===== config.mk =====
export PLATFORM = asap7
export DESIGN_NAME = axi_lite_read_arbiter
export DESIGN_NICKNAME = d
export VERILOG_FILES = /design/src/rtl/axi_lite_read_arbiter.sv
export SDC_FILE = /design/constraint.sdc
export NUM_CORES = 1
export LEC_CHECK = 0
export ABC_CLOCK_PERIOD_IN_PS = 216
export BUFFER_PORTS_ARGS = -buffer_cell BUFx2_ASAP7_75t_R
export CORE_MARGIN = 2.5
export CORE_UTILIZATION = 40
export CORNER = BC
export CTS_BUF_LIST = BUFx2_ASAP7_75t_R BUFx4_ASAP7_75t_R BUFx8_ASAP7_75t_R
export CTS_CLUSTER_DIAMETER = 30
export DETAILED_ROUTE_END_ITERATION = 16
export PLACE_DENSITY = 0.75
export SYNTH_ARGS = -nofsm -noshare
export SYNTH_HDL_FRONTEND = slang
export SYNTH_SLANG_ARGS = --single-unit

===== constraint.sdc =====
# times in ps, capacitances in fF
create_clock -name clk -period 216 [get_ports clk]
set_clock_uncertainty 15 [all_clocks]
set_input_delay 0 -clock clk [delete_from_list [all_inputs] [get_ports clk]]
set_output_delay 0 -clock clk [all_outputs]
set_load 1 [all_outputs]

===== src/rtl/axi_lite_read_arbiter.sv =====
// Two-master AXI4-lite read arbiter with one read outstanding and a watchdog that aborts when the slave stops answering.
// The address path adds 1 cycle and read data is registered. A master holding rready low keeps RESP and blocks new grants.
module axi_lite_read_arbiter #(
    parameter int                ADDR_W         = 32,
    parameter int                DATA_W         = 32,
    parameter bit                FIXED_PRIORITY = 1'b0,
    parameter int                TIMEOUT_CYCLES = 256,
    parameter logic [DATA_W-1:0] TIMEOUT_DATA   = 32'hDEADBEEF
) (
    input  logic              clk,
    input  logic              reset,
    input  logic              m0_arvalid,
    output logic              m0_arready,
    input  logic [ADDR_W-1:0] m0_araddr,
    input  logic [2:0]        m0_arprot,
    output logic              m0_rvalid,
    input  logic              m0_rready,
    output logic [DATA_W-1:0] m0_rdata,
    input  logic              m1_arvalid,
    output logic              m1_arready,
    input  logic [ADDR_W-1:0] m1_araddr,
    input  logic [2:0]        m1_arprot,
    output logic              m1_rvalid,
    input  logic              m1_rready,
    output logic [DATA_W-1:0] m1_rdata,
    output logic              s_arvalid,
    input  logic              s_arready,
    output logic [ADDR_W-1:0] s_araddr,
    output logic [2:0]        s_arprot,
    input  logic              s_rvalid,
    output logic              s_rready,
    input  logic [DATA_W-1:0] s_rdata,
    output logic              busy,
    output logic              timeout_pulse
);

    localparam logic [1:0] IDLE = 2'd0;
    localparam logic [1:0] ADDR = 2'd1;
    localparam logic [1:0] DATA = 2'd2;
    localparam logic [1:0] RESP = 2'd3;

    localparam int            TW     = $clog2(TIMEOUT_CYCLES) + 1;
    localparam logic [TW-1:0] T_LAST = TW'((TIMEOUT_CYCLES > 0) ? TIMEOUT_CYCLES - 1 : 0);
    localparam bit            WD_EN  = (TIMEOUT_CYCLES > 0);

    logic [1:0]        state;
    logic              last_grant;
    logic              owner;
    logic [TW-1:0]     timer;
    logic              win;
    logic              ar_hs;
    logic              stage_done;
    logic              expire;
    logic              resp_load;
    logic [DATA_W-1:0] resp_data;
    logic              owner_rready;

    // A tie goes to m0 in fixed mode, otherwise to whoever was not served last.
    always_comb begin
        win = m1_arvalid;
        if (m0_arvalid && m1_arvalid) begin
            win = FIXED_PRIORITY ? 1'b0 : ~last_grant;
        end
    end

    assign m0_arready = !reset && (state == IDLE) && m0_arvalid && !win;
    assign m1_arready = !reset && (state == IDLE) && m1_arvalid && win;
    assign ar_hs      = m0_arready || m1_arready;
    assign s_rready   = !reset && (state != RESP);
    assign busy       = (state != IDLE);

    assign stage_done = ((state == ADDR) && s_arvalid && s_arready) ||
                        ((state == DATA) && s_rvalid && s_rready);
    // A handshake landing on the last allowed cycle beats the abort.
    assign expire     = WD_EN && ((state == ADDR) || (state == DATA)) &&
                        (timer == T_LAST) && !stage_done;

    assign resp_load    = ((state == DATA) && stage_done) || expire;
    assign resp_data    = expire ? TIMEOUT_DATA : s_rdata;
    assign owner_rready = owner ? m1_rready : m0_rready;

    always_ff @(posedge clk) begin
        if (reset) begin
            state         <= IDLE;
            last_grant    <= 1'b1;
            owner         <= 1'b0;
            timer         <= '0;
            s_arvalid     <= 1'b0;
            s_araddr      <= '0;
            s_arprot      <= '0;
            m0_rvalid     <= 1'b0;
            m1_rvalid     <= 1'b0;
            m0_rdata      <= '0;
            m1_rdata      <= '0;
            timeout_pulse <= 1'b0;
        end else begin
            timeout_pulse <= expire;

            if (resp_load) begin
                m0_rvalid <= !owner;
                m1_rvalid <= owner;
                m0_rdata  <= owner ? '0 : resp_data;
                m1_rdata  <= owner ? resp_data : '0;
            end else if ((state == RESP) && owner_rready) begin
                m0_rvalid <= 1'b0;
                m1_rvalid <= 1'b0;
                m0_rdata  <= '0;
                m1_rdata  <= '0;
            end

            case (state)
                IDLE: begin
                    if (ar_hs) begin
                        owner      <= win;
                        last_grant <= win;
                        s_araddr   <= win ? m1_araddr : m0_araddr;
                        s_arprot   <= win ? m1_arprot : m0_arprot;
                        s_arvalid  <= 1'b1;
                        timer      <= '0;
                        state      <= ADDR;
                    end
                end
                ADDR: begin
                    timer <= timer + TW'(1);
                    if (stage_done) begin
                        s_arvalid <= 1'b0;
                        state     <= DATA;
                    end else if (expire) begin
                        s_arvalid <= 1'b0;
                        state     <= RESP;
                    end
                end
                DATA: begin
                    timer <= timer + TW'(1);
                    if (resp_load) begin
                        state <= RESP;
                    end
                end
                RESP: begin
                    if (owner_rready) begin
                        state <= IDLE;
                    end
                end
                default: state <= IDLE;
            endcase
        end
    end

endmodule


## After elaboration in Yosys (flattened, before gate mapping)

Index checks and enable logic that the tools add are counted.

- Bits in registers: 116
- Logic and storage cells: 81
- Output and inout port bits: 107
- Bits of input ports: 110

- Reductions and logical operators: 33
- Multiplexer cells: 25
- Equal/unequal tests: 9
- Add/subtract/negate cells: 1
- Bitwise logic cells: 1

Operators by type and width:

| cell | number |
|---|---|
| 2-to-1 mux 32 bit | 7 |
| one-hot mux 9 bit (2 select lines) | 1 |
| logical AND 1 bit | 15 |
| 2-to-1 mux 2 bit | 5 |
| adder 9 x 1 -> 9 bit, second input constant | 1 |
| equality test 9 x 8 -> 1 bit, second input constant | 1 |
| 2-to-1 mux 9 bit | 1 |
| 2-to-1 mux 1 bit | 8 |
| inequality test 2 bit, second input constant | 4 |
| one-hot mux 2 bit (4 select lines) | 1 |
| nonzero test 2 bit | 4 |
| equality test 2 bit, second input constant | 2 |
| zero test 1 bit | 4 |
| logical OR 1 bit | 4 |
| AND reduction 2 bit | 2 |
| AND reduction 4 bit | 1 |
| 2-to-1 mux 3 bit | 1 |
| inequality test 3 bit, second input constant | 1 |
| AND reduction 3 bit | 1 |
| equality test 2 x 1 -> 1 bit, second input constant | 1 |
| zero test 2 bit | 1 |
| one-hot mux 1 bit (2 select lines) | 1 |
| OR reduction 2 bit | 1 |
| inverter 1 bit | 1 |

## Depth between registers and ports, before layout

Gate-level depths: netlist of run 1.

- Word-level depth: 9
- Gate-level depth with buffers: 9
- Gate-level depth less buffers: 6

## Worst setup path before layout of run 1

Ideal clock, no wire load.

- Path type: reg2reg
- Start: register timer[3]
- End: register m0_rdata[0]
- Required time: 187.1 ps
- Period minus slack after synthesis: 213.3 ps
- Arrival: 184.4 ps
- Setup time: 13.9 ps
- Path buffers: 3
- Setup slack: 2.7 ps
- Cell stages (with the launch flop): 9
- Cell sequence: DFFHQNx1 > OR5x1 > BUFx6f > NOR3x2 > OA211x2 > BUFx3 > BUFx4f > AOI21x1 > AOI21x1

- Cells in the longest elaborated chain, start to end: 6
- Elaborated cells on any way between the ends: 8
- Classes of those cells: eq/ne: 1; mux: 3; reduce/logical: 4

RTL lines:

| item | line | source |
|---|---|---|
| start: declaration | 49 | `logic [TW-1:0] timer;` |
| start signal: assignment | 124 | `timer <= timer + TW'(1);` |
| start signal: assignment | 134 | `timer <= timer + TW'(1);` |
| equality test 9 x 8 -> 1 bit * | 76 | `(timer == T_LAST) && !stage_done;` |
| logical AND 1 bit * | 75 | `assign expire = WD_EN && ((state == ADDR) \|\| (state == DATA)) &&` |
| logical AND 1 bit * | 76 |  |
| 2-to-1 mux 32 bit | 79 | `assign resp_data = expire ? TIMEOUT_DATA : s_rdata;` |
| 2-to-1 mux 32 bit | 102 | `m0_rdata <= owner ? '0 : resp_data;` |
| 2-to-1 mux 32 bit | 99 | `if (resp_load) begin` |
| end signal: assignment | 102 |  |
| end: declaration | 18 | `output logic [DATA_W-1:0] m0_rdata,` |

Mark *: on every way between the ends. The rest lies on a longest branch, timed or not.
A chain may end at the register's enable or synchronous reset.

## Worst setup path after layout of run 1

- Start: register state[0]
- End: register m1_rdata[16]

- Cells in the longest elaborated chain, start to end: 9
- Elaborated cells on any way between the ends: 21
- Classes of those cells: eq/ne: 4; mux: 3; reduce/logical: 14

RTL lines:

| item | line | source |
|---|---|---|
| start: declaration | 46 | `logic [1:0] state;` |
| start signal: assignment | 84 | `state <= IDLE;` |
| start signal: assignment | 120 | `state <= ADDR;` |
| start signal: assignment | 127 | `state <= DATA;` |
| equality test 2 x 1 -> 1 bit (tied with other cells) | 72, 75 |  |
| logical AND 1 bit (on tied branches) | 72, 69, 73 |  |
| logical AND 1 bit (on tied branches) | 72, 73 |  |
| logical OR 1 bit | 72 | `assign stage_done = ((state == ADDR) && s_arvalid && s_arready) \|\|` |
| zero test 1 bit | 76 |  |
| logical AND 1 bit | 76 |  |
| 2-to-1 mux 32 bit | 79 |  |
| 2-to-1 mux 32 bit | 103 | `m1_rdata <= owner ? resp_data : '0;` |
| 2-to-1 mux 32 bit | 99 |  |
| end signal: assignment | 103 |  |
| end: declaration | 25 | `output logic [DATA_W-1:0] m1_rdata,` |

Several ways; a longest one is shown, not always the timed one.

==> results.txt, run 1 <==
----------------------------------------------------
[Logic synthesis]
  Complex-gate fraction of the synthesized area ... between 20% and 30%
  Top-area cell type share of the netlist area ... 40.63%
  XOR/XNOR share of the synthesized area ... less than 1%
  Synthesis-stage register bit count ... ~120
  Sequential area share after synthesis ... about two fifths
  Synth Cell Area ... roughly 83 µm²
  Top cell type by total area after synthesis ... DFFHQNx1_ASAP7_75t_R
  Average cell area after synthesis ... roughly 0.13 µm²
  Number of distinct library cells after synthesis ... 30
  Yosys warns ... 1
  Dominant combinational cell family by area after synthesis ... compound AO/OA/AOI/OAI gates
  Cell count after synthesis ... 664
  Cell types occupying the most area after synthesis ... DFFHQNx1_ASAP7_75t_R (41%), AOI21x1_ASAP7_75t_R (14%), AND2x2_ASAP7_75t_R (8.2%), OR4x1_ASAP7_75t_R (6.3%), INVx1_ASAP7_75t_R (5.9%)
  Fraction of the mapped netlist area in adder cells ... 0%
  Syn_nets ... 774
  Simple-Gate Fraction of Synth Area ... between 20% and 30%

[Timing]
  Endpoints failing setup ... 0
  Maximum clock frequency ... 4650 MHz
  Post-layout worst setup margin ... 0.9559 ps
  Headroom to the max-slew limit ... 31.49%
  Minimum hold slack ... -1.688 ps
  Shortest clock period the worst path allows after layout ... approximately 220 ps
  Unrepaired setup endpoints after global routing ... yes
  Max-slew violation count ... 0
  Transition time of the tightest slew-check pin ... 219.2 ps
  Final clock period utilization by the worst path ... around 100%
  Count of endpoints failing hold in the final timing report ... 1
  Final TNS setup ... 0 ps

[Drt]
  Remaining DRCs ... 0
  Number of DRC markers after the initial detailed-route iteration ... 146
  Via-per-instance ratio ... about 6.4
  Final WL ... 3125 µm
  Wirelength per Cell ... roughly 2.2 µm
  Remaining number of nets flagged by the antenna check after routing ... 0
  Number of iterations in the first detailed-routing pass ... 6
  Total via count in the routed design ... roughly 9000

[Run status]
  Violations in the final reports ... hold timing
  Run status ... finished, violations left

[Setup path]
  Reg-to-reg setup timing slack ... around 0.96 ps
  Worst setup EP type ... register
  Category of the worst setup path launch point ... register
  Critical R2R Launch ... state[0]$_SDFFE_PP0P_
  Worst Reg2Reg Path Length in Cells ... 6
  Critical Path Fanout Max ... 24
  Startpoint of the worst setup timing path ... state[0]$_SDFFE_PP0P_
  Worst flop-to-flop path endpoint ... m1_rdata[16]$_SDFFE_PP0P_
  Required time of the worst setup path ... 244 ps
  Data arrival at the endpoint of the critical path ... 243 ps
  Path type of the worst setup path ... reg2reg

[Global route]
  First-pass GRT wire length ... 3929 µm
  Overflow after GRT ... 0
  Largest net degree at the start of global routing ... 60
  Vias in the first global route ... 7309
  All-Layer GR Usage ... 8.067%

[Pwr]
  Cell Pwr Density ... roughly 19000 nW/µm²
  Max IR drop VDD ... ~0.0063 V
  Internal portion of total power ... 1.866 mW
  Switching part of the total ... 28.44%
  Sequential fraction of design power ... around 37%
  Part of the power in combinational logic ... 32.1%
  Net switching power of the design ... between 700 and 800 µW
  Leakage power figure ... 93.33 nW
  Portion of total power attributed to the clock network ... slightly above 30%
  Total design power ... 2.607 mW

[Die]
  Area of the core region ... about 200 µm²
  Die ar. ... 377.4 µm²
  Effective utilization at floorplan ... 41.28%
  Overall die height ... between 15 and 20 µm
  Die Span X ... 19.43 µm
  Number of I/O pins ... between 200 and 250
  # rows ... 52

[Cells and area]
  Multi-input gate area in the final layout ... 40.40 µm²
  # nets final ... between 1000 and 1500
  Filler Cell Count ... 837
  Post-Layout Cell Count ... 1401
  Number of inserted diodes ... 0
  Most common cell after layout, fill and taps aside ... BUFx2_ASAP7_75t_R
  Synth-to-layout area growth ... 64.36%
  Area of all placed cells without fillers ... 136.8 µm²
  Share of cells above drive strength 1 ... 63.92%
  Most frequent cells in the layout ... BUFx2_ASAP7_75t_R (612), DFFHQNx1_ASAP7_75t_R (114), INVx1_ASAP7_75t_R (112), AOI21x1_ASAP7_75t_R (98), AND2x2_ASAP7_75t_R (77)
  Final core utilization ... 67.85%
  Area occupied by registers ... 33.85 µm²

[Clock network]
  CTS tree ... built
  Later-pin clock latency in the skew report ... between 50 and 60 ps
  H-tree depth reported by CTS ... 4
  Cts bufs inserted ... 17
  Clock transition at the registers of the reported paths ... 11 ps
  Bufs on Longest Clock Path ... 2
  Clock sink total ... 116
  Buffer type at the clock tree root ... BUFx4_ASAP7_75t_R

[Placement]
  Final RePlAce weighted congestion ... about 0.54
  Hpwl dp ... between 1500 and 2000 µm
  Inst Count DP ... 971
  Pre-CTS worst setup slack ... -7.053 ps
  Count of input and output buffers ... 216
  Placed instance area ... 102.1 µm²

[Hold path]
  Cells on Worst Hold Path ... 5
  Hold path startpoint ... reset
  Endpoint of the worst hold-timing path ... m1_rdata[21]$_SDFFE_PP0P_
  Classification of the worst-slack hold path ... in2reg

[Run]
  Number of maximum-capacitance constraint violations ... 0

----------------------------------------------------
-- logic make-up after synthesis --
family | Yosys count
DFF | 116
and+or+nand+nor | 199
xor gates and xnor gates | 2
AOI/OAI and AO/OA | 175
buffers and inverters | 172
-- routing by layer --
metal | wire, µm | track usage, %
M4 | 530 | 7.301
M2 | 1011 | 15.82
M7 | 0 | 0
M5 | 129 | 2.420
M3 | 1454 | 14.39
M6 | 0 | 0
-- sequential cells by signal, indices dropped and copies added, names as in the netlist --
| register | cells |
|---|---|
| last_grant | 1 |
| m0_rdata | 32 |
| m0_rvalid | 1 |
| m1_rdata | 32 |
| m1_rvalid | 1 |
| owner | 1 |
| s_araddr | 32 |
| s_arprot | 3 |
| s_arvalid | 1 |
| state | 2 |
| timeout_pulse | 1 |
| timer | 9 |
-- worst max-delay path: stages (launching register included) --
cell and delay [ps]:
DFFHQNx2_ASAP7_75t_R 53, INVx1_ASAP7_75t_R 10, OA211x2_ASAP7_75t_R 31, OA21x2_ASAP7_75t_R 26
BUFx12f_ASAP7_75t_R 18, OR4x1_ASAP7_75t_R 30, AOI21x1_ASAP7_75t_R 9
-- synth_stat cells --
library cell and instances:
XOR2x2_ASAP7_75t_R 2, AO221x1_ASAP7_75t_R 1, AND3x1_ASAP7_75t_R 7, INVx2_ASAP7_75t_R 1, NAND2x1_ASAP7_75t_R 5, DFFHQNx1_ASAP7_75t_R 116, NOR2x1_ASAP7_75t_R 6, AND2x2_ASAP7_75t_R 78
NOR3x2_ASAP7_75t_R 2, OR2x2_ASAP7_75t_R 2, INVx3_ASAP7_75t_R 1, AO211x2_ASAP7_75t_R 1, OAI21x1_ASAP7_75t_R 5, AND2x4_ASAP7_75t_R 2, AO32x1_ASAP7_75t_R 17, BUFx2_ASAP7_75t_R 42
AND4x1_ASAP7_75t_R 2, OR4x1_ASAP7_75t_R 51, NOR3x1_ASAP7_75t_R 1, OA21x2_ASAP7_75t_R 7, AO21x1_ASAP7_75t_R 5, INVx1_ASAP7_75t_R 112, BUFx6f_ASAP7_75t_R 7, BUFx4f_ASAP7_75t_R 2
OA211x2_ASAP7_75t_R 40, AOI21x1_ASAP7_75t_R 98, OR5x1_ASAP7_75t_R 1, OR3x1_ASAP7_75t_R 42, AOI22x1_ASAP7_75t_R 1, BUFx3_ASAP7_75t_R 7
-- final cells by class --
| class | count | share of cell area [%] |
|---|---|---|
| flip-flops and latches | 116 | 24.74 |
| repair buffers | 657 | 36.65 |
| clock buffers | 23 | 2.738 |
| multi-input cells | 379 | 29.53 |
| well taps | 104 | 2.216 |
| clock inverters | 8 | 0.4475 |
| inverters | 114 | 3.676 |
-- worst max path at each step --
stage	end	slack, ps	cells after the start
3_5_place_dp	m1_rdata[22]$_SDFFE_PP0P_	-7	7
2_1_floorplan	m0_rdata[0]$_SDFFE_PP0P_	3	8
4_1_cts	m1_arready	1	5
3_3_place_gp	m0_rdata[24]$_SDFFE_PP0P_	-4	7
5_1_grt	m1_rdata[16]$_SDFFE_PP0P_	-3	6
6_report	m1_rdata[16]$_SDFFE_PP0P_	1	6
-- power by group through the flow --
stage | Combinational (mW) | Sequential [mW] | Clock [mW]
global placement | 0.614 | 0.996 | 0
detailed placement | 0.616 | 0.998 | 0
CTS | 0.708 | 0.974 | 0.799
finish | 0.838 | 0.976 | 0.793
floorplan | 0.429 | 0.988 | 0
global route | 0.866 | 0.979 | 0.823
-- timing repair --
item	4_1_cts	5_1_grt
pin swaps	1	18
gates cloned	1	2
hold endpoints to repair	110	101
endpoints found under the setup margin	55	59
setup buffers	0	2
hold buffers	202	192
gates resized for setup	3	14
(Power assumes the default switching activity.)
==> inputs of run 2 (changes only) <==
--- a/config.mk
+++ b/config.mk
@@ -8,12 +8,12 @@
 export ABC_CLOCK_PERIOD_IN_PS = 216
 export BUFFER_PORTS_ARGS = -buffer_cell BUFx2_ASAP7_75t_R
 export CORE_MARGIN = 2.5
-export CORE_UTILIZATION = 40
+export CORE_UTILIZATION = 48
 export CORNER = BC
 export CTS_BUF_LIST = BUFx2_ASAP7_75t_R BUFx4_ASAP7_75t_R BUFx8_ASAP7_75t_R
 export CTS_CLUSTER_DIAMETER = 30
 export DETAILED_ROUTE_END_ITERATION = 16
-export PLACE_DENSITY = 0.75
+export PLACE_DENSITY = 0.86
 export SYNTH_ARGS = -nofsm -noshare
 export SYNTH_HDL_FRONTEND = slang
 export SYNTH_SLANG_ARGS = --single-unit
==> run 2 against run 1 <==
  * The flow finishes with violations (setup timing)
  * Combinational power grew 2%
  * Via count grew 5.9%
  * Clock-buffer cell count shrank 4
  * Largest cell class unchanged
  * Critical endpoint is now timer[4]$_SDFFE_PP0P_
==> results.txt, run 2 (synthesized netlist as in run 1, its figures left out) <==
----------------------------------------------------
[Die]
  Number of I/O pins ... approximately 220
  Die ar. ... 330.1 µm²
  Area of the core region ... 170.1 µm²
  Overall die height ... 18.17 µm
  Die Span X ... ~18 µm
  Effective utilization at floorplan ... 48.95%
  # rows ... 48

[Timing]
  Endpoints failing setup ... 1
  Max-slew violation count ... 0
  Transition time of the tightest slew-check pin ... between 100 and 150 ps
  Post-layout worst setup margin ... -0.04757 ps
  Unrepaired setup endpoints after global routing ... yes
  Count of endpoints failing hold in the final timing report ... 0
  Final TNS setup ... -0.04757 ps
  Maximum clock frequency ... 4629 MHz
  Final clock period utilization by the worst path ... 100.0%
  Headroom to the max-slew limit ... around 67%
  Shortest clock period the worst path allows after layout ... 216.0 ps

[Clock network]
  Cts bufs inserted ... 17
  Bufs on Longest Clock Path ... 2
  Clock transition at the registers of the reported paths ... between 10 and 15 ps
  H-tree depth reported by CTS ... 4
  Buffer type at the clock tree root ... BUFx4_ASAP7_75t_R
  Later-pin clock latency in the skew report ... approximately 57 ps
  CTS tree ... built
  Clock sink total ... 116

[Drt]
  Wirelength per Cell ... 2.483 µm
  Remaining DRCs ... 0
  DR WL M3 ... 1689 µm
  Via-per-instance ratio ... 6.831
  Remaining number of nets flagged by the antenna check after routing ... 0
  M4 routed wirelength ... 541 µm
  Wire length on M2 ... ~960 µm
  Final WL ... 3464 µm
  Number of iterations in the first detailed-routing pass ... 4
  Total via count in the routed design ... between 9000 and 10000
  Number of DRC markers after the initial detailed-route iteration ... 216

[Cells and area]
  Number of inserted diodes ... 0
  Post-Layout Cell Count ... approximately 1400
  Synth-to-layout area growth ... 62.35%
  Share of cells above drive strength 1 ... between 60% and 70%
  Most frequent cells in the layout ... BUFx2_ASAP7_75t_R (614), DFFHQNx1_ASAP7_75t_R (115), INVx1_ASAP7_75t_R (112), AOI21x1_ASAP7_75t_R (98), AND2x2_ASAP7_75t_R (78)
  Final core utilization ... 79.48%
  Filler Cell Count ... 548
  Most common cell after layout, fill and taps aside ... BUFx2_ASAP7_75t_R
  Area occupied by registers ... 33.84 µm²
  Area of all placed cells without fillers ... 135.2 µm²
  # nets final ... roughly 1400
  Multi-input gate area in the final layout ... between 30 and 40 µm²
  Largest registers ... m0_rdata x32, m1_rdata x32, s_araddr x32

[Global route]
  First-pass GRT wire length ... 4011 µm
  All-Layer GR Usage ... 9.576%
  Overflow after GRT ... 0
  Largest net degree at the start of global routing ... 60
  Vias in the first global route ... 7621

[Hold path]
  Classification of the worst-slack hold path ... in2reg

[Placement]
  Hpwl dp ... ~1800 µm
  Inst Count DP ... 964
  Count of input and output buffers ... about 220
  Placed instance area ... 101.7 µm²
  Final RePlAce weighted congestion ... 0.5558

[Setup path]
  Required time of the worst setup path ... 254 ps
  Critical Path Fanout Max ... 27
  Category of the worst setup path launch point ... register
  Path type of the worst setup path ... reg2reg
  Data arrival at the endpoint of the critical path ... 254 ps
  Worst setup EP type ... register

[Pwr]
  Total design power ... 2.619 mW
  Leakage power figure ... slightly above 90 nW
  Cell Pwr Density ... 19370 nW/µm²
  Max IR drop VDD ... ~0.0074 V

[Run status]
  Run status ... finished, violations left
  Violations in the final reports ... setup timing

[Run]
  Number of maximum-capacitance constraint violations ... 0

----------------------------------------------------
## run 2: what timing repair did
item,CTS,global route
endpoints found under the hold margin,109,71
setup buffers,0,1
resized for setup,0,2
endpoints found under the setup margin,0,32
hold buffers,202,196
## run 2: path summary, 6_finish.rpt
check	startpoint	cells after the start	endpoint	slack, ps
max	state[0]$_SDFFE_PP0P_	6	timer[4]$_SDFFE_PP0P_	-0.05
min	s_rdata[7]	8	m0_rdata[7]$_SDFFE_PP0P_	3
max reg2reg	state[0]$_SDFFE_PP0P_	6	timer[4]$_SDFFE_PP0P_	-0.05
min reg2reg	m0_rdata[21]$_SDFFE_PP0P_	2	m0_rdata[21]$_SDFFE_PP0P_	30
## run 2: through the flow
stage                     hold WS [ps]  setup slack (ps)
after floorplan                 -12.38             2.719
after global placement          0.4039             7.244
after detailed placement        0.4969             4.979
after CTS                       -25.07             3.049
after global routing             1.189            -2.957
final                            2.671          -0.04757
## run 2: final cells by class
type,count,share of cell area [%]
Sequential cell,116,25.04
Inverter,114,3.722
Tap cell,96,2.071
Timing Repair Buffer,661,36.72
Multi-Input combinational cell,376,29.30
Clock buffer,19,2.406
Clock inverter,13,0.7443
## run 2: worst max-delay path: stages, from the launching register on
cell	delay (ps)
DFFHQNx1_ASAP7_75t_R	49
AND2x4_ASAP7_75t_R	25
INVx3_ASAP7_75t_R	9
OR3x1_ASAP7_75t_R	26
BUFx6f_ASAP7_75t_R	20
AND2x4_ASAP7_75t_R	26
OA211x2_ASAP7_75t_R	29
## run 2: routing by layer
| metal | vias up | part of all wire (%) | track usage (%) |
|---|---|---|---|
| M7 | - | 0 | 0 |
| M6 | 0 | 0 | 0 |
| M5 | 2 | 7.9 | 3.464 |
| M4 | 209 | 16 | 7.374 |
| M3 | 968 | 49 | 18.69 |
| M2 | 4864 | 28 | 17.54 |
| M1 | 3486 | - | - |
## run 2: power breakdown
| part | switching (mW) | internal [mW] |
|---|---|---|
| Combinational | 0.395 | 0.461 |
| Clock | 0.367 | 0.419 |
| Sequential | 0.0390 | 0.937 |
==> inputs of run 3 (changes only) <==
--- a/config.mk
+++ b/config.mk
@@ -5,7 +5,6 @@
 export SDC_FILE = /design/constraint.sdc
 export NUM_CORES = 1
 export LEC_CHECK = 0
-export ABC_CLOCK_PERIOD_IN_PS = 216
 export BUFFER_PORTS_ARGS = -buffer_cell BUFx2_ASAP7_75t_R
 export CORE_MARGIN = 2.5
 export CORE_UTILIZATION = 48
==> constraint.sdc (replaced) <==
# times in ps, capacitances in fF
create_clock -name clk -period 216 [get_ports clk]
set_clock_uncertainty 15 [all_clocks]
set_input_delay 0 -clock clk [delete_from_list [all_inputs] [get_ports clk]]
set_output_delay 0 -clock clk [all_outputs]
set_load 10 [all_outputs]
==> run 3 against run 2 <==
  * The run still ends with setup timing unresolved
  * Worst setup slack got worse by 1.2 ps
  * Cell area decreased by 0.84%
  * Final cell count decreased by 1.0%
  * Largest cell class unchanged
==> results.txt, run 3 (synthesized netlist as in run 1, its figures left out) <==
----------------------------------------------------
[Clock network]
  Clock transition at the registers of the reported paths ... 11 ps
  H-tree depth reported by CTS ... 4
  Bufs on Longest Clock Path ... 2
  Cts bufs inserted ... 17
  Later-pin clock latency in the skew report ... 58 ps
  CTS tree ... built
  Buffer type at the clock tree root ... BUFx4_ASAP7_75t_R
  Clock sink total ... 116

[Timing]
  Final TNS setup ... -2.422 ps
  Headroom to the max-slew limit ... 68.09%
  Max-slew violation count ... 0
  Endpoints failing setup ... 3
  Transition time of the tightest slew-check pin ... around 100 ps
  Final clock period utilization by the worst path ... 100.6%
  Count of endpoints failing hold in the final timing report ... 0
  Minimum hold slack ... 1.030 ps
  Post-layout worst setup margin ... -1.204 ps
  Shortest clock period the worst path allows after layout ... 217.2 ps
  Maximum clock frequency ... 4604 MHz

[Drt]
  M4 routed wirelength ... 544 µm
  Number of DRC markers after the initial detailed-route iteration ... between 200 and 250
  Total via count in the routed design ... 9402
  Via-per-instance ratio ... 6.808
  Wire length on M2 ... 955 µm
  Number of iterations in the first detailed-routing pass ... 4
  Remaining DRCs ... 0
  Final WL ... 3482 µm
  Wirelength per Cell ... 2.521 µm
  DR WL M3 ... 1722 µm
  Remaining number of nets flagged by the antenna check after routing ... 0

[Setup path]
  Worst setup EP type ... register
  Path type of the worst setup path ... reg2reg
  Required time of the worst setup path ... about 240 ps
  Data arrival at the endpoint of the critical path ... 245 ps
  Critical Path Fanout Max ... 22
  Category of the worst setup path launch point ... register

[Die]
  Die Span X ... roughly 18 µm
  Overall die height ... 18.17 µm
  Effective utilization at floorplan ... 48.95%
  Die ar. ... 330.1 µm²
  Number of I/O pins ... 217
  # rows ... 48
  Area of the core region ... 170.1 µm²

[Cells and area]
  Most common cell after layout, fill and taps aside ... BUFx2_ASAP7_75t_R
  Share of cells above drive strength 1 ... 63.58%
  Area of all placed cells without fillers ... approximately 130 µm²
  Filler Cell Count ... 613
  # nets final ... about 1400
  Number of inserted diodes ... 0
  Largest registers ... m0_rdata x32, m1_rdata x32, s_araddr x32
  Most frequent cells in the layout ... BUFx2_ASAP7_75t_R (605), DFFHQNx1_ASAP7_75t_R (114), INVx1_ASAP7_75t_R (112), AOI21x1_ASAP7_75t_R (98), AND2x2_ASAP7_75t_R (78)
  Synth-to-layout area growth ... 60.98%

[Hold path]
  Classification of the worst-slack hold path ... in2reg

[Placement]
  Hpwl dp ... 1714 µm
  Placed instance area ... 101.3 µm²
  Count of input and output buffers ... 216
  Final RePlAce weighted congestion ... 0.5715

[Pwr]
  Cell Pwr Density ... between 20000 and 25000 nW/µm²
  Max IR drop VDD ... 0.008936 V
  Leakage power figure ... slightly above 90 nW
  Total design power ... between 2 and 3 mW

[Global route]
  All-Layer GR Usage ... 9.434%
  Vias in the first global route ... 7524
  First-pass GRT wire length ... between 3000 and 4000 µm
  Overflow after GRT ... 0
  Largest net degree at the start of global routing ... 60

[Run status]
  Violations in the final reports ... setup timing
  Run status ... finished, violations left

[Run]
  Number of maximum-capacitance constraint violations ... 0

----------------------------------------------------
## run 3: power by group
part	switching (mW)	internal, mW	leakage (nW)
Combinational	0.608	0.461	68.2
Sequential	0.0393	0.939	19.1
Clock	0.340	0.415	3.33
Total	0.988	1.81	90.5
## run 3: final cells by class
class | instances | area [µm²] | area share [%]
Timing Repair Buffer | 649 | 48.81 | 36.42
Multi-Input combinational cell | 376 | 39.47 | 29.45
Sequential cell | 116 | 33.85 | 25.26
Inverter | 114 | 5.045 | 3.764
Clock buffer | 20 | 3.324 | 2.480
Tap cell | 96 | 2.799 | 2.089
Clock inverter | 10 | 0.7144 | 0.5331
## run 3: worst max-delay path: stages (launching register included)
cell and delay [ps]:
DFFHQNx2_ASAP7_75t_R 50, INVx1_ASAP7_75t_R 10, OA211x2_ASAP7_75t_R 32, OA21x2_ASAP7_75t_R 24
BUFx6f_ASAP7_75t_R 19, OR4x1_ASAP7_75t_R 34, AOI21x1_ASAP7_75t_R 9
## run 3: metal layers
| layer | up-vias | track usage (%) | part of all wire [%] |
|---|---|---|---|
| M1 | 3461 | - | - |
| M2 | 4760 | 17.24 | 27 |
| M3 | 964 | 18.22 | 49 |
| M4 | 209 | 7.828 | 16 |
| M5 | 8 | 3.120 | 7.4 |
| M6 | 0 | 0 | 0.029 |
| M7 | - | 0 | 0 |
## run 3: timing repair
item | CTS | global route
setup buffers | 1 | 1
gates cloned | 0 | 1
hold buffers | 200 | 189
pin swaps | 0 | 3
hold endpoints to repair | 111 | 58
gates resized for setup | 2 | 3
endpoints found under the setup margin | 2 | 26
## run 3: per-stage QoR
stage,utilization [%],cells,setup WS (ps)
floorplan,-,664,0.4274
global placement,59.56,959,2.997
detailed placement,59.56,959,0.5905
CTS,70.58,1190,2.241
global route,78.81,1381,-5.888
finish,78.81,1381,-1.204
## run 3: worst paths after layout
check / startpoint / endpoint / slack [ps] / cells past startpoint
max reg2reg: state[0]$_SDFFE_PP0P_ / m0_rdata[12]$_SDFFE_PP0P_ / -1 / 6
min: m0_rready / state[1]$_SDFFE_PP0P_ / 1 / 7
max: state[0]$_SDFFE_PP0P_ / m0_rdata[12]$_SDFFE_PP0P_ / -1 / 6
min reg2reg: m0_rdata[16]$_SDFFE_PP0P_ / m0_rdata[16]$_SDFFE_PP0P_ / 30 / 2
